$ cat config.mk
export PLATFORM = asap7
export DESIGN_NAME = serial_add_ctrl
export DESIGN_NICKNAME = d
export VERILOG_FILES = /design/src/rtl/serial_add_ctrl.sv
export SDC_FILE = /design/constraint.sdc
export NUM_CORES = 1
export LEC_CHECK = 0
export ABC_AREA = 0
export BUFFER_PORTS_ARGS = -buffer_cell BUFx4_ASAP7_75t_R
export CELL_PAD_IN_SITES_DETAIL_PLACEMENT = 0
export CELL_PAD_IN_SITES_GLOBAL_PLACEMENT = 1
export CORE_MARGIN = 1
export CORE_UTILIZATION = 30
export CORNER = BC
export CTS_CLUSTER_SIZE = 12
export DETAILED_ROUTE_END_ITERATION = 8
export GPL_TIMING_DRIVEN = 0
export PLACE_DENSITY_LB_ADDON = 0.12
export SYNTH_ARGS = -nofsm -noshare
export SYNTH_HDL_FRONTEND = slang
export SYNTH_SLANG_ARGS = --single-unit
export TNS_END_PERCENT = 50
$ cat constraint.sdc
# times in ps, capacitances in fF
create_clock -name clk -period 330 [get_ports clk]
set_input_delay 49.5 -clock clk [delete_from_list [all_inputs] [get_ports clk]]
set_output_delay 49.5 -clock clk [all_outputs]
set_load 1 [all_outputs]
$ cat src/rtl/serial_add_ctrl.sv
// serial_add_ctrl: bit-serial adder/subtractor.
// A single full-adder slice is reused over WIDTH cycles, LSB first.
// Subtraction is a + ~b + 1: the operand is inverted and the carry is preset to 1.
// The result is delivered with a one-cycle done pulse and held until the next completion.
module serial_add_ctrl #(
    parameter int WIDTH = 12
) (
    input  logic             clk,
    input  logic             rst,
    input  logic             start,
    input  logic             sub,
    input  logic [WIDTH-1:0] a,
    input  logic [WIDTH-1:0] b,
    output logic             busy,
    output logic             ready,
    output logic             done,
    output logic [WIDTH-1:0] sum,
    output logic             cout
);

    localparam int CNT_W = (WIDTH > 1) ? $clog2(WIDTH) : 1;
    localparam logic [CNT_W-1:0] LAST_BIT = CNT_W'(WIDTH - 1);

    typedef enum logic [1:0] {
        IDLE = 2'd0,
        RUN  = 2'd1,
        DONE = 2'd2
    } state_t;

    state_t           r_state;
    state_t           w_next;
    logic [WIDTH-1:0] r_opa;
    logic [WIDTH-1:0] r_opb;
    logic [WIDTH-2:0] r_res;
    logic             r_carry;
    logic [CNT_W-1:0] r_cnt;
    logic [WIDTH-1:0] r_sum;
    logic             r_cout;
    logic             w_accept;
    logic             w_last;
    logic             w_bit;
    logic             w_carry;

    function automatic logic fa_sum(input logic x, input logic y, input logic ci);
        return x ^ y ^ ci;
    endfunction

    function automatic logic fa_carry(input logic x, input logic y, input logic ci);
        return (x & y) | (x & ci) | (y & ci);
    endfunction

    // Start is only honoured when not running (IDLE or DONE).
    assign w_accept = start && (r_state != RUN);
    assign w_last   = (r_state == RUN) && (r_cnt == LAST_BIT);
    assign w_bit    = fa_sum(r_opa[0], r_opb[0], r_carry);
    assign w_carry  = fa_carry(r_opa[0], r_opb[0], r_carry);

    // State register.
    always_ff @(posedge clk) begin
        if (rst) begin
            r_state <= IDLE;
        end else begin
            r_state <= w_next;
        end
    end

    // Next-state logic.
    always_comb begin
        w_next = r_state;
        case (r_state)
            IDLE:    w_next = start ? RUN : IDLE;
            RUN:     w_next = (r_cnt == LAST_BIT) ? DONE : RUN;
            DONE:    w_next = start ? RUN : IDLE;
            default: w_next = IDLE;
        endcase
    end

    // FSM outputs decoded from the current state.
    always_comb begin
        busy  = (r_state == RUN);
        ready = (r_state != RUN);
        done  = (r_state == DONE);
    end

    // Operand and partial-result shift registers; contents are don't-care outside RUN.
    always_ff @(posedge clk) begin
        if (w_accept) begin
            r_opa <= a;
            r_opb <= sub ? ~b : b;
            r_res <= '0;
        end else if (r_state == RUN) begin
            r_opa <= {1'b0, r_opa[WIDTH-1:1]};
            r_opb <= {1'b0, r_opb[WIDTH-1:1]};
            r_res <= {w_bit, r_res[WIDTH-2:1]};
        end
    end

    // Carry, bit counter and the held result; the result only moves on the last bit.
    always_ff @(posedge clk) begin
        if (rst) begin
            r_carry <= 1'b0;
            r_cnt   <= '0;
            r_sum   <= '0;
            r_cout  <= 1'b0;
        end else if (w_accept) begin
            r_carry <= sub;
            r_cnt   <= '0;
        end else if (r_state == RUN) begin
            r_carry <= w_carry;
            r_cnt   <= r_cnt + CNT_W'(1);
            if (w_last) begin
                r_sum  <= {w_bit, r_res};
                r_cout <= w_carry;
            end
        end
    end

    assign sum  = r_sum;
    assign cout = r_cout;

endmodule

-- Word level (Yosys, flattened, before mapping)
Index checks and enable logic that the tools add are counted.
Widths: inputs -> output; s select.
- add/subtract/negate cells: 1
- eq/ne operators: 4
- muxes and demuxes: 10
- bitwise gates (word level): 9
- reductions and logical operators: 7
- operators by type and width (operator ; count):
    $mux 12 ; 5
    $not 12->12 ; 1
    $add 4x1->4 const B ; 1
    $eq 4x4->1 const B ; 1
    $pmux 2 s2 ; 1
    $reduce_or 2->1 ; 2
    $and 1x1->1 ; 3
    $mux 1 ; 3
    $reduce_and 3->1 ; 1
    $eq 2x1->1 const B ; 1
    $eq 2x2->1 const B ; 1
    $logic_and 1x1->1 ; 2
    $logic_not 2->1 ; 1
    $mux 2 ; 1
    $ne 2x1->1 const B ; 1
    $or 1x1->1 ; 2
    $reduce_bool 2->1 ; 1
    $xor 1x1->1 ; 2
    $not 1->1 ; 1
- flip-flop bits (word level): 55
- bits of input ports: 28
- word-level logic and storage cells: 39

-- Depth between registers and ports, before layout
Gate-level depths: netlist (run 1).
- depth in word-level cells: 5
- depth in mapped cells: 7
- gate-level depth less buffers: 5

-- Worst setup path before layout (run 1)
Ideal clock, no wire load.
- path kind: reg2out
- start point: reg r_state[0]
- end point: out ready
- data arrival time: 128.9 ps
- path slack: 151.6 ps
- cell stages (with the launch flop): 5
- cell sequence: DFFHQNx1 -> INVx2 -> NAND2x1 -> BUFx2 -> BUFx2
- cells in the longest elaborated chain, start to end: 1
- ends and longest elaborated chain (what ; RTL line ; RTL):
    start: declaration ; 30 ; state_t r_state;
    start signal: assignment ; 63 ; r_state <= w_next;
    $ne 2x1->1 ; 81 ; ready = (r_state != RUN);
    end: declaration ; 15 ; output logic ready,
Every way passes these cells.

-- Worst setup path after layout (run 1)
Same ends and word-level chain as after synthesis.

==> summary.md, run 1 <==
| Metric | Value |
|---|---|
| Routed wire length | `647 um` |
| # diodes | `0` |
| Via count | `2264` |
| Tightest Hold Check Type | `primary input to register` |
| Period minus WS final | `269 ps` |
| Synthesized instance count | `254` |
| Reg2reg end | `r_opb[4]` |
| Asr flop ratio synth | `0` |
| Syn Nets | `283` |
| Clock Tree Buf Depth | `2` |
| Clock root buffer | `BUFx4` |
| Layout Skew | `2.93 ps` |
| Worst-margin pin slew | `60.3 ps` |
| Cell variety after synth | `27` |
| Hold Violations, Final | `0` |
| Vias per inst | `5.88` |
| Dpl ws | `112 ps` |
| Area Growth Syn to Fin | `21.9%` |
| VDD IR max | `4120 uV` |
| Drt first pass iters | `3` |
| Final setup violation count | `0` |
| PortBufs | `43` |
| Top cell type by total area after synthesis | `DFFHQNx1` |
| Vias in the first global route | `2309` |
| R2R depth | `7` |
| Setup ws final | `61.1 ps` |
| Type of origin of the critical path | `register` |
| ANT nets after route | `0` |
| Nets | `333` |
| Gr usage total | `0.0498` |
| Iter 0 DRT Violations | `65` |
| First-pass GRT wire length | `1.07 mm` |
| Critical path arrival | `219 ps` |
| Tot Pwr | `0.000580 W` |
| Global placer's final weighted congestion | `0.511` |
| Post-DP HPWL | `487 um` |
| HP Start | `rst` |
| Drt wl/cell | `1.68 um` |
| Core Box Area | `118 um^2` |
| Synth area leaders | `DFFHQNx1 44%, OA211x2 9.1%, NAND2x1 6.8%` |
| Flop2flop setup slack | `151 ps` |
| Setup repair bufs after CTS | `0` |
| Worst r2r src | `r_state[0]` |
| Slew Limit Fails | `0` |
| Crit path required time | `281 ps` |
| Clk slew on worst S/H paths | `23 ps` |
| Resized Gates After CTS | `0` |
| Hold Path Cell Cnt | `2` |
| Fraction of layout cells with a size suffix above 1 | `0.426` |
| Setup crit start | `r_state[0]` |
| Max-cap viol count | `0` |
| Die height | `13.0 um` |
| DRC violation count after routing | `0` |
| Most frequent cell after synthesis | `DFFHQNx1` |
| RSZ-0062 raised after global routing | `false` |
| Total Neg Setup Slack | `0 ps` |
| Critical path type | `register to primary output` |
| Die ar. | `168 um^2` |
| Hold endpoint | `r_cnt[3]` |
| CTS H-tree depth | `2` |
| Status | `completed` |
| CTS hold repair buffers | `0` |
| Fmax | `3720 MHz` |
| Synth top cells by count | `55 x DFFHQNx1, 28 x NAND2x1, 28 x OA211x2, 23 x INVx1` |
| Period Utilization, post-route | `0.815` |
| Crit path max fanout | `10` |
| Top-area cell type share of the netlist area | `0.444` |
| Mean Syn Cell Area | `0.142 um^2` |
| Clk sink count | `55` |
| Mapped Area | `36.1 um^2` |
| Row cnt | `40` |
| CTS tree | `built` |
| Total global routing overflow | `0` |
| Pleak | `27.5 nW` |
| Power per cell area | `13200 nW/um^2` |
| CTS Buf Count | `5` |
| Ports | `44` |
| Effective utilization at floorplan | `0.306` |
| Die Span X | `13.0 um` |
| Post-synthesis sequential area ratio | `0.444` |
| Largest net degree at the start of global routing | `18` |
| Clock Latency Late Sink | `44 ps` |
| Setup crit end kind | `primary output` |
| Most used DFF post-synth | `DFFHQNx1` |
| Syn. warnings | `1` |
| #FFs+latches synth | `55` |
| Max_slew headroom | `0.811` |
==> report_power, final <==
group          switching (W)  internal [W]
registers          0.0000190      0.000284
clock network      0.0000858     0.0000868
logic              0.0000484     0.0000568
total               0.000153      0.000427
==> area by class of cell <==
type	instances	area, um^2
clock inverter	1	0.102
fill	622	73.8
timing repair buffer	43	4.39
buffer	18	1.46
sequential	55	16.0
multi-input combinational	157	17.5
clock buffer	7	1.06
tap	80	2.33
inverter	24	1.06
==> through the flow <==
stage                     instances  utilization  hold WS [ps]  area [um^2]
final                           385        0.373          15.2         44.0
after global routing            385        0.373          13.7         44.0
after CTS                       385        0.373          14.5         44.0
after detailed placement        377        0.363          35.2         42.8
after global placement          377        0.363          34.9         42.8
after floorplan                 254            -          33.6         36.1
==> critical path, cell delays in order (launching register included) <==
cell and delay (ps):
DFFHQNx1 52, INVx2 12, NAND2x1 17, BUFx2 29, BUFx2 35, BUFx4 27
==> cells in the final DEF, fill, tap and decap left out, drive strengths merged, types with 2 or more instances in the layout <==
cell type and n:
AO21 14, BUF 68, OA211 28, AND2 14, AOI21 13, OA21 2
OR3 13, OAI22 11, DFFHQN 55, NAND2 28, XNOR2 11, OAI21 12
NOR2 2, INV 25
==> kinds of logic after synthesis <==
group,count (synthesis),synth area share
compound gates,83,0.270
simple gates,61,0.156
flops,55,0.444
buf+inv,42,0.0699
xor+xnor,12,0.0533
fa+ha+maj,1,0.00566
==> registers in the layout, summed over array words and instances, names as in the netlist <==
register	cells
r_cnt	4
sum	12
cout	1
r_carry	1
r_res	11
r_state	2
r_opb	12
r_opa	12
==> worst max path at each step <==
stage,depth (start not counted),to
after CTS,5,ready
after global placement,5,ready
after floorplan,4,ready
final,5,ready
after global routing,5,ready
after detailed placement,5,ready
==> metal layers <==
layer  vias up  wire (um)  GRT usage
M1         961          -          -
M2        1192        293      0.120
M3          89        290     0.0922
M4          22         39     0.0179
M5           0         23     0.0153
M6           0          0          0
M7           -          0          0
Power figures use the tool's default switching activity.
==> run 2: changes to the inputs <==
==> constraint.sdc (replaced) <==
# times in ps, capacitances in fF
create_clock -name clk -period 220 [get_ports clk]
set_input_delay 33 -clock clk [delete_from_list [all_inputs] [get_ports clk]]
set_output_delay 33 -clock clk [all_outputs]
set_load 1 [all_outputs]
==> run 2 against run 1 <==
  * Utilization grew 0.14 points
  * Count of clock-buffer cells in the layout is the same
  * Clock power rose by 50%
  * Register-to-register slack worse by 110 ps
  * Flip-flop and latch count did not move
  * Sequential share of layout area decreased by 0.099 points
  * Total power grew 50%
  * Clock skew shrank 0.11 ps
  * Critical path depth shrank 1
  * Global-route usage is essentially flat
  * Critical path type unchanged
  * Cell area rose by 0.36%
  * Highest routed layer unchanged
  * Final cell count is the same
==> summary.md, run 2 (synthesis results as in run 1) <==
| Metric | Value |
|---|---|
| ANT nets after route | `0 (unchanged)` |
| Worst r2r src | `r_state[0]` |
| Routed wire length | `651 um (+0.62%)` |
| Clock root buffer | `BUFx4` |
| Period minus WS final | `212 ps` |
| Gr usage total | `0.0500 (+0.000210)` |
| Fraction of layout cells with a size suffix above 1 | `0.430 (+0.00328)` |
| Commonest cells after routing, fill and taps aside | `54 x DFFHQNx1, 48 x BUFx4, 28 x NAND2x1, 28 x OA211x2, 23 x INVx1` |
| Reg2reg end | `r_opb[6]` |
| HP Start | `rst` |
| CTS H-tree depth | `2 (unchanged)` |
| Post-DP HPWL | `487 um (unchanged)` |
| Gate power share | `0.183 (+0.002)` |
| Fmax | `4710 MHz` |
| PortBufs | `43 (unchanged)` |
| CTS Buf Count | `5 (unchanged)` |
| Area after DPL | `42.8 um^2 (unchanged)` |
| Status | `completed` |
| Switching portion of total power | `0.264 (about the same)` |
| Delay-heaviest family, CP | `buffers and inverters` |
| Setup crit end kind | `primary output` |
| Area Growth Syn to Fin | `22.3%` |
| Critical path arrival | `179 ps (-40 ps)` |
| Iter 0 DRT Violations | `52 (-20%)` |
| Crit path cell chain | `INVx2 -> NAND2x1 -> BUFx6f -> BUFx4` |
| Slew Limit Fails | `0 (unchanged)` |
| Hold Violations, Final | `0 (unchanged)` |
| Effective utilization at floorplan | `0.306 (unchanged)` |
| Power per cell area | `19800 nW/um^2 (+50%)` |
| Die height | `13.0 um (unchanged)` |
| DRC violation count after routing | `0 (unchanged)` |
| Max-cap viol count | `0 (unchanged)` |
| Worst-margin pin slew | `60.4 ps (+0.0542 ps)` |
| Critical path type | `register to primary output` |
| Die Span X | `13.0 um (unchanged)` |
| Crit path max fanout | `19 (+9)` |
| Slowest CP cell | `DFFHQNx2` |
| Largest net degree at the start of global routing | `20 (+2)` |
| Fin area | `44.1 um^2 (+0.36%)` |
| RSZ-0062 raised after global routing | `false` |
| Type of origin of the critical path | `register` |
| Clock Tree Buf Depth | `2 (unchanged)` |
| Fin cells | `385 (unchanged)` |
| P_int | `0.000642 W (+50%)` |
| First-pass GRT wire length | `1.07 mm (+0.19%)` |
| Clk slew on worst S/H paths | `23 ps (about the same)` |
| CTS tree | `built` |
| NetSw | `0.000230 W (+50%)` |
| Flop2flop setup slack | `37 ps (-115 ps)` |
| Clock network fraction of design power | `0.297 (about the same)` |
| R2R depth | `7 (unchanged)` |
| Vias per inst | `5.91 (+0.44%)` |
| Hold Path Cell Cnt | `3 (+1)` |
| Crit path required time | `187 ps (-94 ps)` |
| Max stage delay on crit path | `51 ps (about the same)` |
| Period Utilization, post-route | `0.965` |
| Via count | `2274 (+0.44%)` |
| Filler Cell Count | `624 (+0.32%)` |
| Commonest non-fill, non-tap cell in the layout | `DFFHQNx1` |
| Final setup violation count | `0 (unchanged)` |
| Drt wl/cell | `1.69 um (+0.62%)` |
| Row cnt | `40 (unchanged)` |
| Total global routing overflow | `0 (unchanged)` |
| Sequential power share | `0.520 (about the same)` |
| Layout Skew | `2.82 ps (-0.106 ps)` |
| Clock Latency Late Sink | `45 ps (about the same)` |
| Tightest Hold Check Type | `primary input to register` |
| VDD IR max | `6190 uV (+50%)` |
| Clk sink count | `55 (unchanged)` |
| Vias in the first global route | `2311 (+0.087%)` |
| Nets | `333 (unchanged)` |
| Die ar. | `168 um^2 (unchanged)` |
| # diodes | `0 (unchanged)` |
| Drt first pass iters | `4 (+1)` |
| Core Box Area | `118 um^2 (unchanged)` |
| Total Neg Setup Slack | `0 ps (unchanged)` |
| Global placer's final weighted congestion | `0.511 (unchanged)` |
| Placed insts | `377 (unchanged)` |
| Ports | `44 (unchanged)` |
| Max_slew headroom | `0.811 (about the same)` |
| CP bufs+invs | `3 (-1)` |
| Hold endpoint | `r_cnt[3]` |
| Pleak | `27.7 nW (+0.85%)` |
[run 2: layer usage]
layer  wire, um  up-vias  track usage
M5           24        0       0.0153
M2          292     1188        0.121
M3          291      103       0.0922
M7            0        -            0
M1            -      961            -
M4           44       22       0.0179
M6            0        0            0
[run 2: worst min-delay path: stages]
cell	delay, ps
BUFx2	10
BUFx4	18
AOI21x1	6
[run 2: worst max path at each step]
stage	to	slack (ps)	from	depth (start not counted)
floorplan	sum[11]	52	r_cnt[1]	5
global placement	ready	17	r_state[0]	5
detailed placement	ready	18	r_state[0]	5
CTS	ready	6	r_state[0]	4
global route	ready	2	r_state[0]	4
finish	ready	8	r_state[0]	4
[run 2: area by class of cell]
class	instances	area [um^2]	area share
multi-input combinational	157	17.5	0.397
sequential	55	16.1	0.364
timing repair buffer	45	4.55	0.103
tap	80	2.33	0.0529
buffer	16	1.44	0.0327
clock buffer	7	1.06	0.0241
inverter	24	1.06	0.0241
clock inverter	1	0.102	0.00231
[run 2: stage by stage]
step           hold WS, ps  total power, W  utilization  setup slack [ps]
6_report              9.85        0.000873        0.375              7.64
3_5_place_dp          35.2        0.000628        0.363              18.1
4_1_cts               9.27        0.000880        0.375              6.02
3_3_place_gp          34.9        0.000628        0.363              16.7
2_1_floorplan         27.7        0.000592            -              52.2
5_1_grt               8.80        0.000899        0.375              1.96
[run 2: what timing repair did]
action,4_1_cts,5_1_grt
hold buffers,1,0
setup endpoints to repair,2,1
pin swaps,0,0
setup buffers,1,0
endpoints found under the hold margin,3,0
resized for setup,8,1
[run 2: power groups by stage]
stage          clock network, W  logic [W]  registers, W
2_1_floorplan                 0   0.000127      0.000465
3_3_place_gp                  0   0.000159      0.000469
3_5_place_dp                  0   0.000159      0.000469
4_1_cts                0.000265   0.000161      0.000454
5_1_grt                0.000275   0.000168      0.000457
6_report               0.000259   0.000160      0.000454
==> run 3: changes to the inputs <==
--- a/config.mk
+++ b/config.mk
@@ -9,6 +9,7 @@
 export BUFFER_PORTS_ARGS = -buffer_cell BUFx4_ASAP7_75t_R
 export CELL_PAD_IN_SITES_DETAIL_PLACEMENT = 0
 export CELL_PAD_IN_SITES_GLOBAL_PLACEMENT = 1
+export CORE_ASPECT_RATIO = 0.6
 export CORE_MARGIN = 1
 export CORE_UTILIZATION = 30
 export CORNER = BC
==> run 3 against run 2 <==
  * Flip-flop and latch count stayed put
  * First-iteration DRC count grew 38%
  * Via count rose by 2.6%
  * Die area rose by 0.85%
  * Clock power shrank 32%
  * Clock skew shrank 0.38 ps
  * Total power down 9.4%
  * Combinational power about the same
  * Sequential power barely moved
  * Cell area is 2.5% lower
  * Critical path type unchanged
  * Critical endpoint is now busy
  * Largest power group unchanged
==> summary.md, run 3 (synthesis results as in run 1) <==
| Metric | Value |
|---|---|
| DR WL M4 | `64 um (+45%)` |
| PortBufs | `43 (unchanged)` |
| Vias per inst | `6.39 (+8.2%)` |
| Fmax | `4700 MHz (-0.19%)` |
| Sequential power share | `0.573 (+0.053)` |
| Setup crit end kind | `primary output` |
| Crit path required time | `187 ps (about the same)` |
| Power per cell area | `18400 nW/um^2 (-7.0%)` |
| VDD IR max | `3680 uV (-41%)` |
| # diodes | `0 (unchanged)` |
| ANT nets after route | `0 (unchanged)` |
| DR top layer | `M5` |
| First-pass GRT wire length | `1.09 mm (+2.1%)` |
| NetSw | `0.000218 W (-5.3%)` |
| Final setup violation count | `0 (unchanged)` |
| Global placer's final weighted congestion | `0.504 (-1.4%)` |
| DRC violation count after routing | `0 (unchanged)` |
| Drt wl/cell | `1.87 um (+10%)` |
| Routed wire length | `681 um (+4.6%)` |
| Commonest non-fill, non-tap cell in the layout | `DFFHQNx1` |
| CTS Buf Count | `5 (unchanged)` |
| Critical path arrival | `180 ps (about the same)` |
| Clock network fraction of design power | `0.222 (-0.075)` |
| Clock Latency Late Sink | `44 ps (about the same)` |
| Type of origin of the critical path | `register` |
| Area Growth Syn to Fin | `19.3%` |
| Commonest cells after routing, fill and taps aside | `55 x DFFHQNx1, 48 x BUFx4, 28 x OA211x2` |
| Via count | `2333 (+2.6%)` |
| Wl on M2 | `337 um (+15%)` |
| Switching portion of total power | `0.276 (+0.0117)` |
| CTS tree | `built` |
| Clock root buffer | `BUFx4` |
| Total global routing overflow | `0 (unchanged)` |
| Drt first pass iters | `4 (unchanged)` |
| Layout Skew | `2.44 ps (-0.382 ps)` |
| Max-cap viol count | `0 (unchanged)` |
| Die ar. | `170 um^2 (+0.85%)` |
| Die height | `10.5 um (-19%)` |
| Clk sink count | `55 (unchanged)` |
| Hold Violations, Final | `0 (unchanged)` |
| Pleak | `27.1 nW (-2.1%)` |
| Tightest Hold Check Type | `primary input to register` |
| Status | `completed` |
| Period minus WS final | `213 ps (+0.394 ps)` |
| CTS H-tree depth | `2 (unchanged)` |
| Gate power share | `0.204 (+0.021)` |
| Iter 0 DRT Violations | `72 (+38%)` |
| Period Utilization, post-route | `0.967 (+0.00179)` |
| P_int | `0.000573 W (-11%)` |
| Gr usage total | `0.0506 (+0.000659)` |
| RSZ-0062 raised after global routing | `false` |
| Fraction of layout cells with a size suffix above 1 | `0.426 (-0.00377)` |
| Final hold slack | `11.3 ps (+1.40 ps)` |
| M3 wire len | `259 um (-11%)` |
| Effective utilization at floorplan | `0.306 (-0.000418)` |
| Crit path max fanout | `19 (unchanged)` |
| Clk slew on worst S/H paths | `21 ps (about the same)` |
| Worst-margin pin slew | `70.6 ps (+10.2 ps)` |
| Ports | `44 (unchanged)` |
| Flop2flop setup slack | `46 ps (+10 ps)` |
| Core Box Area | `118 um^2 (+0.14%)` |
| Clock Tree Buf Depth | `2 (unchanged)` |
| Max_slew headroom | `0.780 (-0.0318)` |
| Post-DP HPWL | `503 um (+3.3%)` |
| Slew Limit Fails | `0 (unchanged)` |
| Total Neg Setup Slack | `0 ps (unchanged)` |
| Critical path type | `register to primary output` |
| Row cnt | `31 (-23%)` |
| Nets | `333 (unchanged)` |
| Die Span X | `16.2 um (+25%)` |
| Largest net degree at the start of global routing | `20 (unchanged)` |
| Vias in the first global route | `2247 (-2.8%)` |
run 3: cell types whose count changed in the layout (fill, tap and decap cells not counted):
cell      delta
DFFHQNx2     -1
BUFx24       -1
NAND2x2      +1
INVx5        -1
BUFx6f       -1
BUFx2        +1
DFFHQNx1     +1
NAND2x1      -1
run 3: metrics by stage:
| stage | power [W] | utilization | cells | area (um^2) | setup slack, ps |
|---|---|---|---|---|---|
| 2_1_floorplan | 0.000592 | - | 254 | 36.1 | 52.2 |
| 3_3_place_gp | 0.000630 | 0.358 | 359 | 42.3 | 15.5 |
| 3_5_place_dp | 0.000630 | 0.358 | 359 | 42.3 | 18.5 |
| 4_1_cts | 0.000795 | 0.364 | 365 | 42.9 | 1.77 |
| 5_1_grt | 0.000815 | 0.365 | 365 | 43.0 | 0.452 |
| 6_report | 0.000791 | 0.365 | 365 | 43.0 | 7.24 |
run 3: final cells by class:
class                      count  area [um^2]
fill                         550         74.9
timing repair buffer          45         4.55
sequential                    55         16.0
buffer                        16         1.41
multi-input combinational    157         17.6
clock buffer                   6        0.583
inverter                      24         1.06
tap                           62         1.81
run 3: final timing paths:
path                            depth (start not counted)        from       end
worst max-delay path                                    5  r_state[0]      busy
worst min-delay path                                    3         rst  r_cnt[3]
worst max register to register                          7  r_state[0]  r_opb[7]
worst min register to register                          1    r_opb[3]  r_opb[2]
run 3: what timing repair did:
item	CTS	global route
hold endpoints to repair	1	0
pin swaps	0	0
setup endpoints to repair	2	2
gates resized for setup	3	4
setup buffers	1	0
hold buffers	1	0
run 3: worst max-delay path: stages, from the launching register on:
cell and delay, ps:
DFFHQNx1 45, INVx2 12, NAND2x2 14, INVx1 12, BUFx6f 20, BUFx4 25
run 3: power by group through the flow:
stage | registers (W) | logic [W] | clock network, W
3_5_place_dp | 0.000469 | 0.000161 | 0
5_1_grt | 0.000456 | 0.000169 | 0.000189
2_1_floorplan | 0.000465 | 0.000127 | 0
4_1_cts | 0.000454 | 0.000162 | 0.000179
6_report | 0.000454 | 0.000162 | 0.000176
3_3_place_gp | 0.000469 | 0.000160 | 0
run 3: metal layers:
| metal | vias up | GRT usage |
|---|---|---|
| M2 | 1256 | 0.128 |
| M1 | 959 | - |
| M5 | 0 | 0.0138 |
| M3 | 96 | 0.0805 |
| M6 | 0 | 0 |
| M4 | 22 | 0.0275 |
| M7 | - | 0 |
